--- src/rtl/xv_pkg.sv ---
// Shared definitions for the VRAM register controller:
// register numbers, FSM state type and a byte-select helper.
package xv;

  localparam logic [3:0] XR_RD_INCR = 4'd0;
  localparam logic [3:0] XR_RD_ADDR = 4'd1;
  localparam logic [3:0] XR_WR_INCR = 4'd2;
  localparam logic [3:0] XR_WR_ADDR = 4'd3;
  localparam logic [3:0] XR_DATA    = 4'd4;

  typedef enum logic [1:0] {
    ST_IDLE   = 2'd0,
    ST_WR_REQ = 2'd1,
    ST_RD_REQ = 2'd2
  } vram_ctrl_state_t;

  function automatic logic [7:0] pick_byte(
    input logic [15:0] w,
    input logic        odd
  );
    return odd ? w[7:0] : w[15:8];
  endfunction

endpackage

--- src/rtl/vram_reg_ctrl.sv ---
// Byte-wide register front end with auto-increment VRAM read/write requests.
// Build option VRAM_REG_READBACK_EN: regs 0-3 become readable.
module vram_reg_ctrl
  import xv::*;
(
  input  logic        clk,
  input  logic        reset_n_i,
  input  logic        write_strobe_i,
  input  logic        read_strobe_i,
  input  logic [3:0]  reg_num_i,
  input  logic        bytesel_i,
  input  logic [7:0]  bytedata_i,
  output logic [7:0]  rd_byte_o,
  output logic        busy_o,
  output logic        wr_overrun_o,
  output logic        vram_sel_o,
  output logic        vram_wr_o,
  output logic [15:0] vram_addr_o,
  output logic [15:0] vram_data_o,
  input  logic        vram_ack_i,
  input  logic [15:0] vram_data_i
);

  vram_ctrl_state_t state;

  logic [15:0] rd_incr;
  logic [15:0] rd_addr;
  logic [15:0] wr_incr;
  logic [15:0] wr_addr;
  logic [15:0] rd_word;
  logic [15:0] wr_req_addr;
  logic [15:0] wr_req_data;
  logic [15:0] rd_req_addr;
  logic [7:0]  hold;
  logic [7:0]  rb;
  logic        wr_pend;
  logic        rd_pend;
  logic        rd_restart;
  logic        commit;
  logic        rd_odd;
  logic        rd_busy;
  logic [15:0] word;

  assign commit = write_strobe_i & bytesel_i;
  assign word   = {hold, bytedata_i};
  assign rd_odd = read_strobe_i & bytesel_i
                & (reg_num_i == XR_DATA);

  // A read is "in flight" also in the cycle the FSM latches its address.
  assign rd_busy = ((state == ST_RD_REQ) & ~vram_ack_i)
                 | ((state == ST_IDLE) & ~wr_pend & rd_pend);

  always_comb begin
    rb = 8'h00;
    unique case (1'b1)
      (reg_num_i == XR_DATA):
        rb = pick_byte(rd_word, bytesel_i);
`ifdef VRAM_REG_READBACK_EN
      (reg_num_i == XR_RD_INCR):
        rb = pick_byte(rd_incr, bytesel_i);
      (reg_num_i == XR_RD_ADDR):
        rb = pick_byte(rd_addr, bytesel_i);
      (reg_num_i == XR_WR_INCR):
        rb = pick_byte(wr_incr, bytesel_i);
      (reg_num_i == XR_WR_ADDR):
        rb = pick_byte(wr_addr, bytesel_i);
      default: rb = 8'h00;
`else
      default: rb = 8'h00;
`endif
    endcase
  end

  always_ff @(posedge clk or negedge reset_n_i) begin
    if (!reset_n_i) begin
      state        <= ST_IDLE;
      rd_incr      <= '0;
      rd_addr      <= '0;
      wr_incr      <= '0;
      wr_addr      <= '0;
      rd_word      <= '0;
      wr_req_addr  <= '0;
      wr_req_data  <= '0;
      rd_req_addr  <= '0;
      hold         <= '0;
      wr_pend      <= 1'b0;
      rd_pend      <= 1'b0;
      rd_restart   <= 1'b0;
      wr_overrun_o <= 1'b0;
      rd_byte_o    <= '0;
    end else begin
      if (write_strobe_i && !bytesel_i)
        hold <= bytedata_i;

      if (read_strobe_i)
        rd_byte_o <= rb;

      unique case (state)
        ST_IDLE: begin
          if (wr_pend) begin
            state <= ST_WR_REQ;
          end else if (rd_pend) begin
            state       <= ST_RD_REQ;
            rd_req_addr <= rd_addr;
          end
        end
        ST_WR_REQ: begin
          if (vram_ack_i) begin
            wr_pend <= 1'b0;
            state   <= ST_IDLE;
          end
        end
        ST_RD_REQ: begin
          if (vram_ack_i) begin
            if (rd_restart) begin
              rd_restart <= 1'b0;
            end else begin
              rd_word <= vram_data_i;
              rd_pend <= 1'b0;
            end
            state <= ST_IDLE;
          end
        end
        default: state <= ST_IDLE;
      endcase

      // Host actions come last so they win over a same-cycle ack.
      if (rd_odd) begin
        rd_addr <= rd_addr + rd_incr;
        rd_pend <= 1'b1;
      end

      if (commit) begin
        unique case (1'b1)
          (reg_num_i == XR_RD_INCR): rd_incr <= word;
          (reg_num_i == XR_WR_INCR): wr_incr <= word;
          (reg_num_i == XR_WR_ADDR): wr_addr <= word;
          (reg_num_i == XR_RD_ADDR): begin
            rd_addr <= word;
            rd_pend <= 1'b1;
            if (rd_busy)
              rd_restart <= 1'b1;
          end
          (reg_num_i == XR_DATA): begin
            if (wr_pend) begin
              wr_overrun_o <= 1'b1;
            end else begin
              wr_req_addr <= wr_addr;
              wr_req_data <= word;
              wr_addr     <= wr_addr + wr_incr;
              wr_pend     <= 1'b1;
            end
          end
          default: ;
        endcase
      end
    end
  end

  assign busy_o      = wr_pend | rd_pend;
  assign vram_sel_o  = (state != ST_IDLE);
  assign vram_wr_o   = (state == ST_WR_REQ);
  assign vram_addr_o = (state == ST_WR_REQ) ? wr_req_addr
                     : (state == ST_RD_REQ) ? rd_req_addr
                     : 16'h0000;
  assign vram_data_o = (state == ST_WR_REQ) ? wr_req_data
                                            : 16'h0000;

endmodule

--- config.mk ---
export PLATFORM = asap7
export DESIGN_NAME = vram_reg_ctrl
export DESIGN_NICKNAME = d
export VERILOG_FILES = /design/src/rtl/xv_pkg.sv /design/src/rtl/vram_reg_ctrl.sv
export SDC_FILE = /design/constraint.sdc
export NUM_CORES = 1
export LEC_CHECK = 0
export BUFFER_PORTS_ARGS = -buffer_cell BUFx2_ASAP7_75t_R
export CELL_PAD_IN_SITES_DETAIL_PLACEMENT = 1
export CELL_PAD_IN_SITES_GLOBAL_PLACEMENT = 2
export CORE_MARGIN = 2
export CORE_UTILIZATION = 31
export CORNER = WC
export CTS_CLUSTER_SIZE = 8
export DETAILED_ROUTE_END_ITERATION = 12
export GPL_TIMING_DRIVEN = 1
export PLACE_DENSITY = 0.75
export SLEW_MARGIN = 5
export SYNTH_ARGS = -nofsm -noshare
export SYNTH_HDL_FRONTEND = slang
export SYNTH_SLANG_ARGS = --single-unit
export TNS_END_PERCENT = 1
--- constraint.sdc ---
# times in ps, capacitances in fF
create_clock -name clk -period 880 [get_ports clk]
set_input_delay 44 -clock clk [delete_from_list [all_inputs] [get_ports clk]]
set_output_delay 44 -clock clk [all_outputs]
set_load 2 [all_outputs]
==> results.txt, run 1 <==
FF+latch count, synth -> 150
Clock transition at path regs -> 23 ps
Crit-path cells -> OA22x2, OA211x2, OR5x1, OA211x2, OA21x2, OR4x1, OR4x1, OA211x2, OA21x2
Starting DRT DRC Count -> 167
CTS tree -> done
Die Ht -> 24.3 µm
Worst Skew -> 9.41 ps
Final ANT Viol Nets -> 0
Cts hold-fix bufs -> 72
Syn Inst Count -> 877
GR Overflow Total -> 0
Initial Utilization -> 31.6%
Die span in x -> 24.3 µm
Final Cycle Share -> 74.8%
Comb power frac -> 45.4%
Max FO, Critical Path -> 9
Switch share -> 35.6%
Top cell by count, worst path -> OA211x2
Sequential cell area fraction in the yosys report -> 44.4%
Share of async-settable or async-resettable flops after synthesis -> 100%
Total CTS buffers -> 17
Final WL -> 3270 µm
Largest net degree at the start of global routing -> 79
H-tree Lvls -> 4
Wl on M2 -> 1400 µm
# setup viols final -> 0
Register share of total power -> 36.7%
Min Tclk post-route -> 658 ps
Internal Power -> 0.514 mW
Clk sink count -> 150
Num rows -> 74
Slew Limit Headroom -> 14.3%
Post-route DRC -> 0
Clock latency on the worst-skew pair -> 130 ps
IO Pins -> 78
Synth top area cells -> DFFASRHQNx1 44%, AO21x1 5.8%, OA21x2 5.3%, NAND2x1 5.1%, NOR2x1 4.7%
Full die area -> 591 µm²
Hold_ws -> 6.95 ps
Setup_tns -> 0 ps
Outcome -> completed
CP Buf/Inv Count -> 0
PortBufs -> 77
Layout cell share with drive strength beyond 1 -> 36.3%
Critical path class -> register to register
Psw -> 0.285 mW
Worst EP required -> 997 ps
Layout fillers -> 2385
Yosys warnings -> 1
Top-count cell post-synth -> DFFASRHQNx1
Number of global-route vias before repair -> 8486
Vias -> 9240
Leakage power figure -> 1420 nW
Hold crit path type -> input pin to register
Clock Power Share -> 17.9%
Synth area leader -> DFFASRHQNx1
Final Max Tran Viols -> 0
Peak VDD IR -> 0.00136 V
Synth Area per Inst -> 0.146 µm²
Ys flop type -> DFFASRHQNx1
Area share of the largest cell type after synthesis -> 44.4%
Pre-CTS setup slack -> 229 ps
RSZ-0062 raised after global routing -> no
Crit end category -> register
M4 wire length -> 183 µm
Slew @ Worst Pin -> 274 ps
Yosys cell types -> 36
Final hold violations -> 0
Routability cong. -> 0.552
Wirelength per Cell -> 2.50 µm
Final net count -> 1182
CORE AREA -> 405 µm²
Root Driver -> BUFx4
Number of vias per cell -> 7.08
Worst EP arrival -> 775 ps
Setup Buffers After CTS -> 0
CP Launch Type -> register
CP max-delay cell -> DFFASRHQNx1
First-pass GRT wire length -> 4910 µm
Pre-Repair DR Iteration Count -> 4
DR WL M3 -> 1580 µm
Max_cap viols -> 0
Family with the most delay on the worst path -> compound AO/OA/AOI/OAI gates
Total power -> 0.801 mW
Final setup margin -> 222 ps
Maximum buffer depth of the clock tree -> 2
DP HPWL -> 2260 µm
Critical Path Max Stage Delay -> 135 ps
Diodes inserted -> 0
Pwr dens -> 5300 mW/mm²
List of most frequent post-synthesis cells -> 150 x DFFASRHQNx1, 85 x AO21x1, 74 x INVx1, 74 x NAND2x1, 69 x NOR2x1
Mapped cell area -> 128 µm²
Area growth from synthesis to layout -> 18.1%
Fmax -> 1520 MHz
Total GRT Usage -> 6.68%
## stage by stage
step                      instance area [µm²]  utilization [%]  std cells
after floorplan                           135                -       1026
after global placement                    141             34.8       1201
after detailed placement                  141             34.8       1201
after CTS                                 151             37.3       1303
after global routing                      151             37.4       1305
final                                     151             37.4       1305
## cell families (layout without fill, tap and decap cells)
family | Yosys count | count (layout) | synth area share (%)
DFF | 150 | 150 | 44.4
and+or+nand+nor | 241 | 241 | 16.7
adders and majority gates | 31 | 31 | 3.29
xor gates and xnor gates | 49 | 49 | 6.14
buffers and inverters | 133 | 264 | 6.04
AOI/OAI and AO/OA | 272 | 272 | 23.4
other | 1 | 150 | 0.0342
## state kept, by name, summed over array words and instances (netlist names)
name	cells
wr_req_addr	16
rd_word	16
wr_req_data	16
rd_restart	1
wr_addr	16
rd_pend	1
rd_addr	16
state	2
hold	8
wr_overrun_o	1
rd_byte_o	8
wr_pend	1
rd_req_addr	16
wr_incr	16
rd_incr	16
## area by class of cell
| cell class | count | area, µm² | area share, % |
|---|---|---|---|
| tie | 150 | 6.56 | 4.34 |
| inverter | 74 | 3.24 | 2.14 |
| tap | 148 | 4.32 | 2.85 |
| clock inverter | 7 | 0.525 | 0.347 |
| multi-input combinational | 593 | 63.4 | 41.9 |
| sequential | 150 | 56.9 | 37.6 |
| timing repair buffer | 160 | 11.9 | 7.90 |
| clock buffer | 23 | 4.37 | 2.89 |
## cell usage in the layout (no fill, tap or decap), types with 29 or more instances in the layout
cell,synthesis,layout
AND2x2,31,31
AO21x1,85,85
BUFx2,56,156
DFFASRHQNx1,150,150
INVx1,74,74
MAJx2,29,29
NAND2x1,74,74
NOR2x1,69,69
OA21x2,66,66
TIEHIx1,1,150
## power groups by stage
stage,Clock (mW),Sequential (mW),Combinational [mW]
6_report,0.144,0.294,0.364
2_1_floorplan,0,0.275,0.312
4_1_cts,0.146,0.293,0.366
3_5_place_dp,0,0.296,0.351
3_3_place_gp,0,0.296,0.349
5_1_grt,0.151,0.299,0.383
## metal layers
layer	track usage (%)	vias up	share of wire, %
M1	-	3347	-
M5	1.74	0	3.2
M3	13.1	389	48
M4	1.55	89	5.6
M7	0	-	0
M6	0	0	0
M2	16.1	5415	43
## final timing paths
| kind | from | to | slack [ps] | depth (start not counted) |
|---|---|---|---|---|
| worst min register to register | wr_overrun_o$_DFFE_PN0P_ | wr_overrun_o$_DFFE_PN0P_ | 83 | 1 |
| worst max register to register | wr_incr[4]$_DFFE_PN0P_ | wr_addr[15]$_DFFE_PN0P_ | 222 | 9 |
| min in group asynchronous | reset_n_i | rd_restart$_DFF_PN0_ | 7 | 4 |
| worst max-delay path | wr_incr[4]$_DFFE_PN0P_ | wr_addr[15]$_DFFE_PN0P_ | 222 | 9 |
| worst min-delay path | bytedata_i[6] | wr_addr[6]$_DFFE_PN0P_ | 7 | 5 |
| max in group asynchronous | reset_n_i | rd_req_addr[1]$_DFFE_PN0P_ | 778 | 4 |
## tightest hold or removal path, delay by kind of cell
kind            cells  cell delay [ps]
compound gates      2               48
buf+inv             3               65
No activity file was read; power rests on OpenSTA's default activity.
==> run 2: changes to the inputs <==
Settings changed: ABC_AREA from default to 1.
Clock period 880 ps to 685 ps, I/O delays scaled along.
==> results.txt, run 2 <==
CP max-delay cell -> DFFASRHQNx1
Full die area -> 602 µm²
Slew Limit Headroom -> 20.3%
PortBufs -> 77
Top cell by count, worst path -> BUFx2
CTS tree -> done
Peak VDD IR -> 0.00199 V
List of most frequent post-synthesis cells -> 156 x INVx1, 150 x DFFASRHQNx1, 112 x NOR2x1
Outcome -> completed
Total GRT Usage -> 6.51%
Setup Buffers After CTS -> 0
Clock transition at path regs -> 24 ps
Maximum buffer depth of the clock tree -> 2
Crit-path cells -> BUFx2, AND2x2, AO22x1, BUFx2
Total CTS buffers -> 17
Synth area leader -> DFFASRHQNx1
Max FO, Critical Path -> 19
IO Pins -> 78
Area share of the largest cell type after synthesis -> 43.5%
Hold path start -> bytedata_i[2]
Total power -> 1.01 mW
Pwr dens -> 6480 mW/mm²
Area of the multi-input gates -> 62.7 µm²
Setup_tns -> 0 ps
Critical path class -> register to output pin
Layout cell share with drive strength beyond 1 -> 28.2%
DP HPWL -> 2310 µm
Diodes inserted -> 0
Crit end category -> output pin
Pre-Repair DR Iteration Count -> 4
Clk sink count -> 150
Worst EP required -> 651 ps
Pre-CTS setup slack -> 184 ps
Root Driver -> BUFx4
Number of global-route vias before repair -> 8662
Vias -> 9235
FF+latch count, synth -> 150
Die Ht -> 24.5 µm
Synth top area cells -> DFFASRHQNx1 44%, NOR2x1 7.5%, AO21x1 7.2%, NAND2x1 5.6%, INVx1 5.2%
CP Launch Point -> state[1]$_DFFE_PN0P_
Largest family of logic cells by synthesized area -> compound AO/OA/AOI/OAI gates
# setup viols final -> 0
First-pass GRT wire length -> 4960 µm
Initial Utilization -> 31.5%
Setup slack, reg-to-reg -> 203 ps
R2R Path End -> wr_addr[10]$_DFFE_PN0P_
Final net count -> 1292
H-tree Lvls -> 4
Fmax -> 1840 MHz
Post-route DRC -> 0
Clock latency on the worst-skew pair -> 129 ps
Worst Hold End -> rd_incr[2]$_DFFE_PN0P_
XOR/XNOR share of the synthesized area -> 5.19%
GR Overflow Total -> 0
Layout fillers -> 2531
Final hold violations -> 0
Most frequent cells in the layout -> 163 x BUFx2, 156 x INVx1, 150 x DFFASRHQNx1, 150 x TIEHIx1, 112 x NOR2x1
FF/Latch Area -> 56.9 µm²
Largest net degree at the start of global routing -> 82
Worst Skew -> 9.02 ps
Die span in x -> 24.5 µm
Final Cycle Share -> 79.4%
Critical Path Max Stage Delay -> 121 ps
Synth Area per Inst -> 0.136 µm²
Routability cong. -> 0.547
RSZ-0062 raised after global routing -> no
Simple-gate share of the synthesized area -> 18.5%
Final setup margin -> 141 ps
CORE AREA -> 414 µm²
Yosys cell types -> 41
Top-count cell post-synth -> INVx1
Wl on M2 -> 1370 µm
Share of async-settable or async-resettable flops after synthesis -> 100%
CP Launch Type -> register
Num rows -> 75
Cts hold-fix bufs -> 81
Ys flop type -> DFFASRHQNx1
Adder-cell share of the synthesized area -> 1.22%
Source of the worst register-to-register timing path -> wr_addr[0]$_DFFE_PN0P_
Sequential cell area fraction in the yosys report -> 43.5%
Leakage power figure -> 1450 nW
M4 wire length -> 257 µm
Syn Inst Count -> 959
Max_cap viols -> 0
Final ANT Viol Nets -> 0
Area fraction in compound gates after synthesis -> 23.0%
Hold Crit Depth -> 5
DR WL M3 -> 1560 µm
Slew @ Worst Pin -> 255 ps
Mapped cell area -> 131 µm²
Starting DRT DRC Count -> 136
Wirelength per Cell -> 2.28 µm
Final WL -> 3240 µm
Most common cell after layout, fill and taps aside -> BUFx2
Min Tclk post-route -> 544 ps
Hold crit path type -> input pin to register
Worst EP arrival -> 509 ps
Yosys warnings -> 1
Number of vias per cell -> 6.51
Area growth from synthesis to layout -> 19.0%
Final Max Tran Viols -> 0
Worst reg-to-reg path cell count -> 9
## run 2: cell count changes after synthesis, moves of 18 or more
| cell | change |
|---|---|
| NOR2x1 | +43 |
| OA211x2 | -26 |
| AO21x1 | +22 |
| OR2x2 | -18 |
| INVx1 | +82 |
| MAJx2 | -20 |
| BUFx2 | -24 |
## run 2: worst max-delay path by stage
stage	to	cells after the start
floorplan	wr_addr[10]$_DFFE_PN0P_	9
global placement	wr_addr[15]$_DFFE_PN0P_	9
detailed placement	wr_addr[15]$_DFFE_PN0P_	9
CTS	vram_addr_o[3]	4
global route	vram_addr_o[3]	4
finish	vram_addr_o[3]	4
## run 2: critical path, delay by kind of cell (launching register included)
kind,cells,cell delay [ps]
buf+inv,2,114
simple gates,1,80
compound gates,1,64
flops,1,121
## run 2: layout make-up
| class | instances | share of cell area [%] |
|---|---|---|
| tap | 150 | 2.81 |
| sequential | 150 | 36.6 |
| tie | 150 | 4.22 |
| clock inverter | 13 | 0.769 |
| multi-input combinational | 604 | 40.3 |
| timing repair buffer | 170 | 8.21 |
| clock buffer | 19 | 2.41 |
| inverter | 163 | 4.69 |
## run 2: logic make-up after synthesis
| group | after synthesis |
|---|---|
| AO/OA/AOI/OAI | 282 |
| AND/OR/NAND/NOR | 269 |
| buffers and inverters | 204 |
| flip-flops | 150 |
| XOR/XNOR | 42 |
| adder cells (fa/ha/maj) | 11 |
| other | 1 |
## run 2: per-stage QoR
step / util [%] / instance area [µm²] / instances / hold WS (ps)
3_5_place_dp: 34.9 / 144 / 1305 / 74.6
6_report: 37.5 / 155 / 1419 / 5.95
2_1_floorplan: - / 137 / 1108 / 6.00
5_1_grt: 37.5 / 155 / 1419 / 0.388
3_3_place_gp: 34.9 / 144 / 1305 / 74.0
4_1_cts: 37.5 / 155 / 1418 / 0.728
## run 2: power by group
part	switching, mW	leakage (nW)	internal, mW
combinational	0.240	987	0.238
clock	0.0876	96.9	0.0972
sequential	0.0612	367	0.281
total	0.389	1450	0.617
## run 2: layer usage
layer	up-vias	share of wire (%)	GRT usage, %
M7	-	0	0
M6	0	0	0
M5	0	1.6	1.33
M4	44	7.9	2.29
M3	362	48	12.9
M2	5320	42	15.2
M1	3509	-	-
==> run 3: changes to the inputs <==
Settings changed: ABC_AREA 1 to 0, PLACE_DENSITY 0.75 to 0.77.
Clock period 685 ps to 460 ps, I/O delays scaled along.
==> results.txt, run 3 (synthesis gave the netlist of run 1 again) <==
DP HPWL -> 2440 µm
Num rows -> 74
Final hold violations -> 0
M4 wire length -> 239 µm
Top cell by count, worst path -> OA211x2
Die span in x -> 24.3 µm
Total power -> 1.63 mW
Critical Path Max Stage Delay -> 113 ps
Area growth from synthesis to layout -> 27.9%
CORE AREA -> 405 µm²
Peak VDD IR -> 0.00294 V
Fmax -> 1620 MHz
Source of the worst register-to-register timing path -> wr_addr[1]$_DFFE_PN0P_
Final Max Tran Viols -> 0
Pre-Repair DR Iteration Count -> 4
Full die area -> 591 µm²
Pwr dens -> 9980 mW/mm²
Pre-CTS setup slack -> -158 ps
Routability cong. -> 0.557
Critical path class -> register to register
R2R Path End -> wr_addr[15]$_DFFE_PN0P_
Number of vias per cell -> 6.76
CTS tree -> done
CP Launch Type -> register
Starting DRT DRC Count -> 196
DR WL M3 -> 1680 µm
Final setup margin -> -159 ps
Setup slack, reg-to-reg -> -159 ps
Vias -> 9880
# setup viols final -> 44
Initial Utilization -> 31.6%
Final Cycle Share -> 135%
Post-route DRC -> 0
GR Overflow Total -> 0
Number of global-route vias before repair -> 9476
Clock latency on the worst-skew pair -> 129 ps
Slew @ Worst Pin -> 212 ps
Crit path capture -> wr_addr[15]$_DFFE_PN0P_
Root Driver -> BUFx4
Wl on M2 -> 1390 µm
Final WL -> 3440 µm
Worst EP arrival -> 737 ps
RSZ-0062 raised after global routing -> yes
Diodes inserted -> 0
H-tree Lvls -> 4
Leakage power figure -> 1650 nW
CP Buf/Inv Count -> 0
Clk sink count -> 150
First-pass GRT wire length -> 5280 µm
Total CTS buffers -> 17
Worst Skew -> 8.07 ps
Hold crit path type -> input pin to register
PortBufs -> 77
Final net count -> 1336
Max FO, Critical Path -> 4
Wirelength per Cell -> 2.35 µm
Most frequent cells in the layout -> 266 x BUFx2, 150 x DFFASRHQNx1, 150 x TIEHIx1, 85 x AO21x1, 74 x NAND2x1
CP max-delay cell -> DFFASRHQNx1
Clock transition at path regs -> 25 ps
Layout cell share with drive strength beyond 1 -> 44.2%
Outcome -> finished, violations left
Die Ht -> 24.3 µm
CP Launch Point -> wr_addr[1]$_DFFE_PN0P_
Crit end category -> register
Layout Cells excl Fill -> 1461
Worst reg-to-reg path cell count -> 9
Maximum buffer depth of the clock tree -> 2
Crit-path cells -> OA22x2, OA211x2, OR5x1, OA211x2, OA21x2, OR4x1, OR4x1, OA211x2, OA21x2
Total GRT Usage -> 7.13%
Worst EP required -> 578 ps
Family with the most delay on the worst path -> compound AO/OA/AOI/OAI gates
Max_cap viols -> 0
Cell count along the critical path -> 9
IO Pins -> 78
Most common cell after layout, fill and taps aside -> BUFx2
Min Tclk post-route -> 619 ps
Largest net degree at the start of global routing -> 64
Failing checks -> setup timing
Final ANT Viol Nets -> 0
Slew Limit Headroom -> 33.7%
Post-Place Cells -> 1320
## run 3: cell types whose count changed in the layout (fill, tap and decap cells not counted), moves of 18 or more
cell | previous run | this run
INVx1 | 156 | 70
BUFx3 | 2 | 37
BUFx2 | 163 | 266
OR2x2 | 3 | 21
NOR2x1 | 112 | 69
AO21x1 | 107 | 85
OA211x2 | 0 | 26
MAJx2 | 9 | 29
## run 3: through the flow
step	TNS [ps]	hold WS, ps	util [%]	area, µm²
after floorplan	-1838	-5.25	-	135
after global placement	-1872	52.0	37.2	150
after detailed placement	-2020	52.8	37.2	150
after CTS	-2237	4.22	40.4	164
after global routing	-3075	4.42	40.5	164
final	-2119	9.79	40.5	164
## run 3: worst register-to-register path, stage by stage, from the launching register on
cell and delay (ps):
DFFASRHQNx1 113, OA22x2 52, OA211x2 53, OR5x1 69, OA211x2 62, OA21x2 42
OR4x1 64, OR4x1 62, OA211x2 55, OA21x2 37
## run 3: timing repair
item,4_1_cts,5_1_grt
setup endpoints to repair,54,56
hold buffers,108,1
gates cloned,0,0
pin swaps,35,8
endpoints found under the hold margin,134,5
setup buffers,0,0
## run 3: routing by layer
metal	global-route usage, %	vias to the layer above	share of wire [%]
M3	14.4	445	49
M4	1.62	105	7.0
M2	16.7	5673	41
M5	1.96	0	3.5
M6	0	0	0
M7	0	-	0
M1	-	3657	-
## run 3: report_power, final
part | leakage (nW) | internal, mW | switching (mW)
Sequential | 377 | 0.430 | 0.0992
Clock | 94.1 | 0.146 | 0.125
Combinational | 1170 | 0.476 | 0.356
## run 3: worst min-delay path by stage
stage	start	to	slack, ps	cells past startpoint
2_1_floorplan	reset_n_i	hold[0]$_DFFE_PN0P_	-5	0
3_3_place_gp	reset_n_i	rd_word[14]$_DFFE_PN0P_	52	1
3_5_place_dp	reset_n_i	rd_pend$_DFF_PN0_	53	1
4_1_cts	reset_n_i	rd_pend$_DFF_PN0_	4	5
5_1_grt	write_strobe_i	wr_overrun_o$_DFFE_PN0P_	4	6
6_report	reg_num_i[3]	wr_overrun_o$_DFFE_PN0P_	10	5
## run 3: final cells by class
cell class,instances,area (µm²)
clock buffer,22,3.97
clock inverter,10,0.875
fill,2577,241
inverter,74,3.30
multi-input combinational,593,63.4
sequential,150,56.9
tap,148,4.32
tie,150,6.56
timing repair buffer,314,24.5
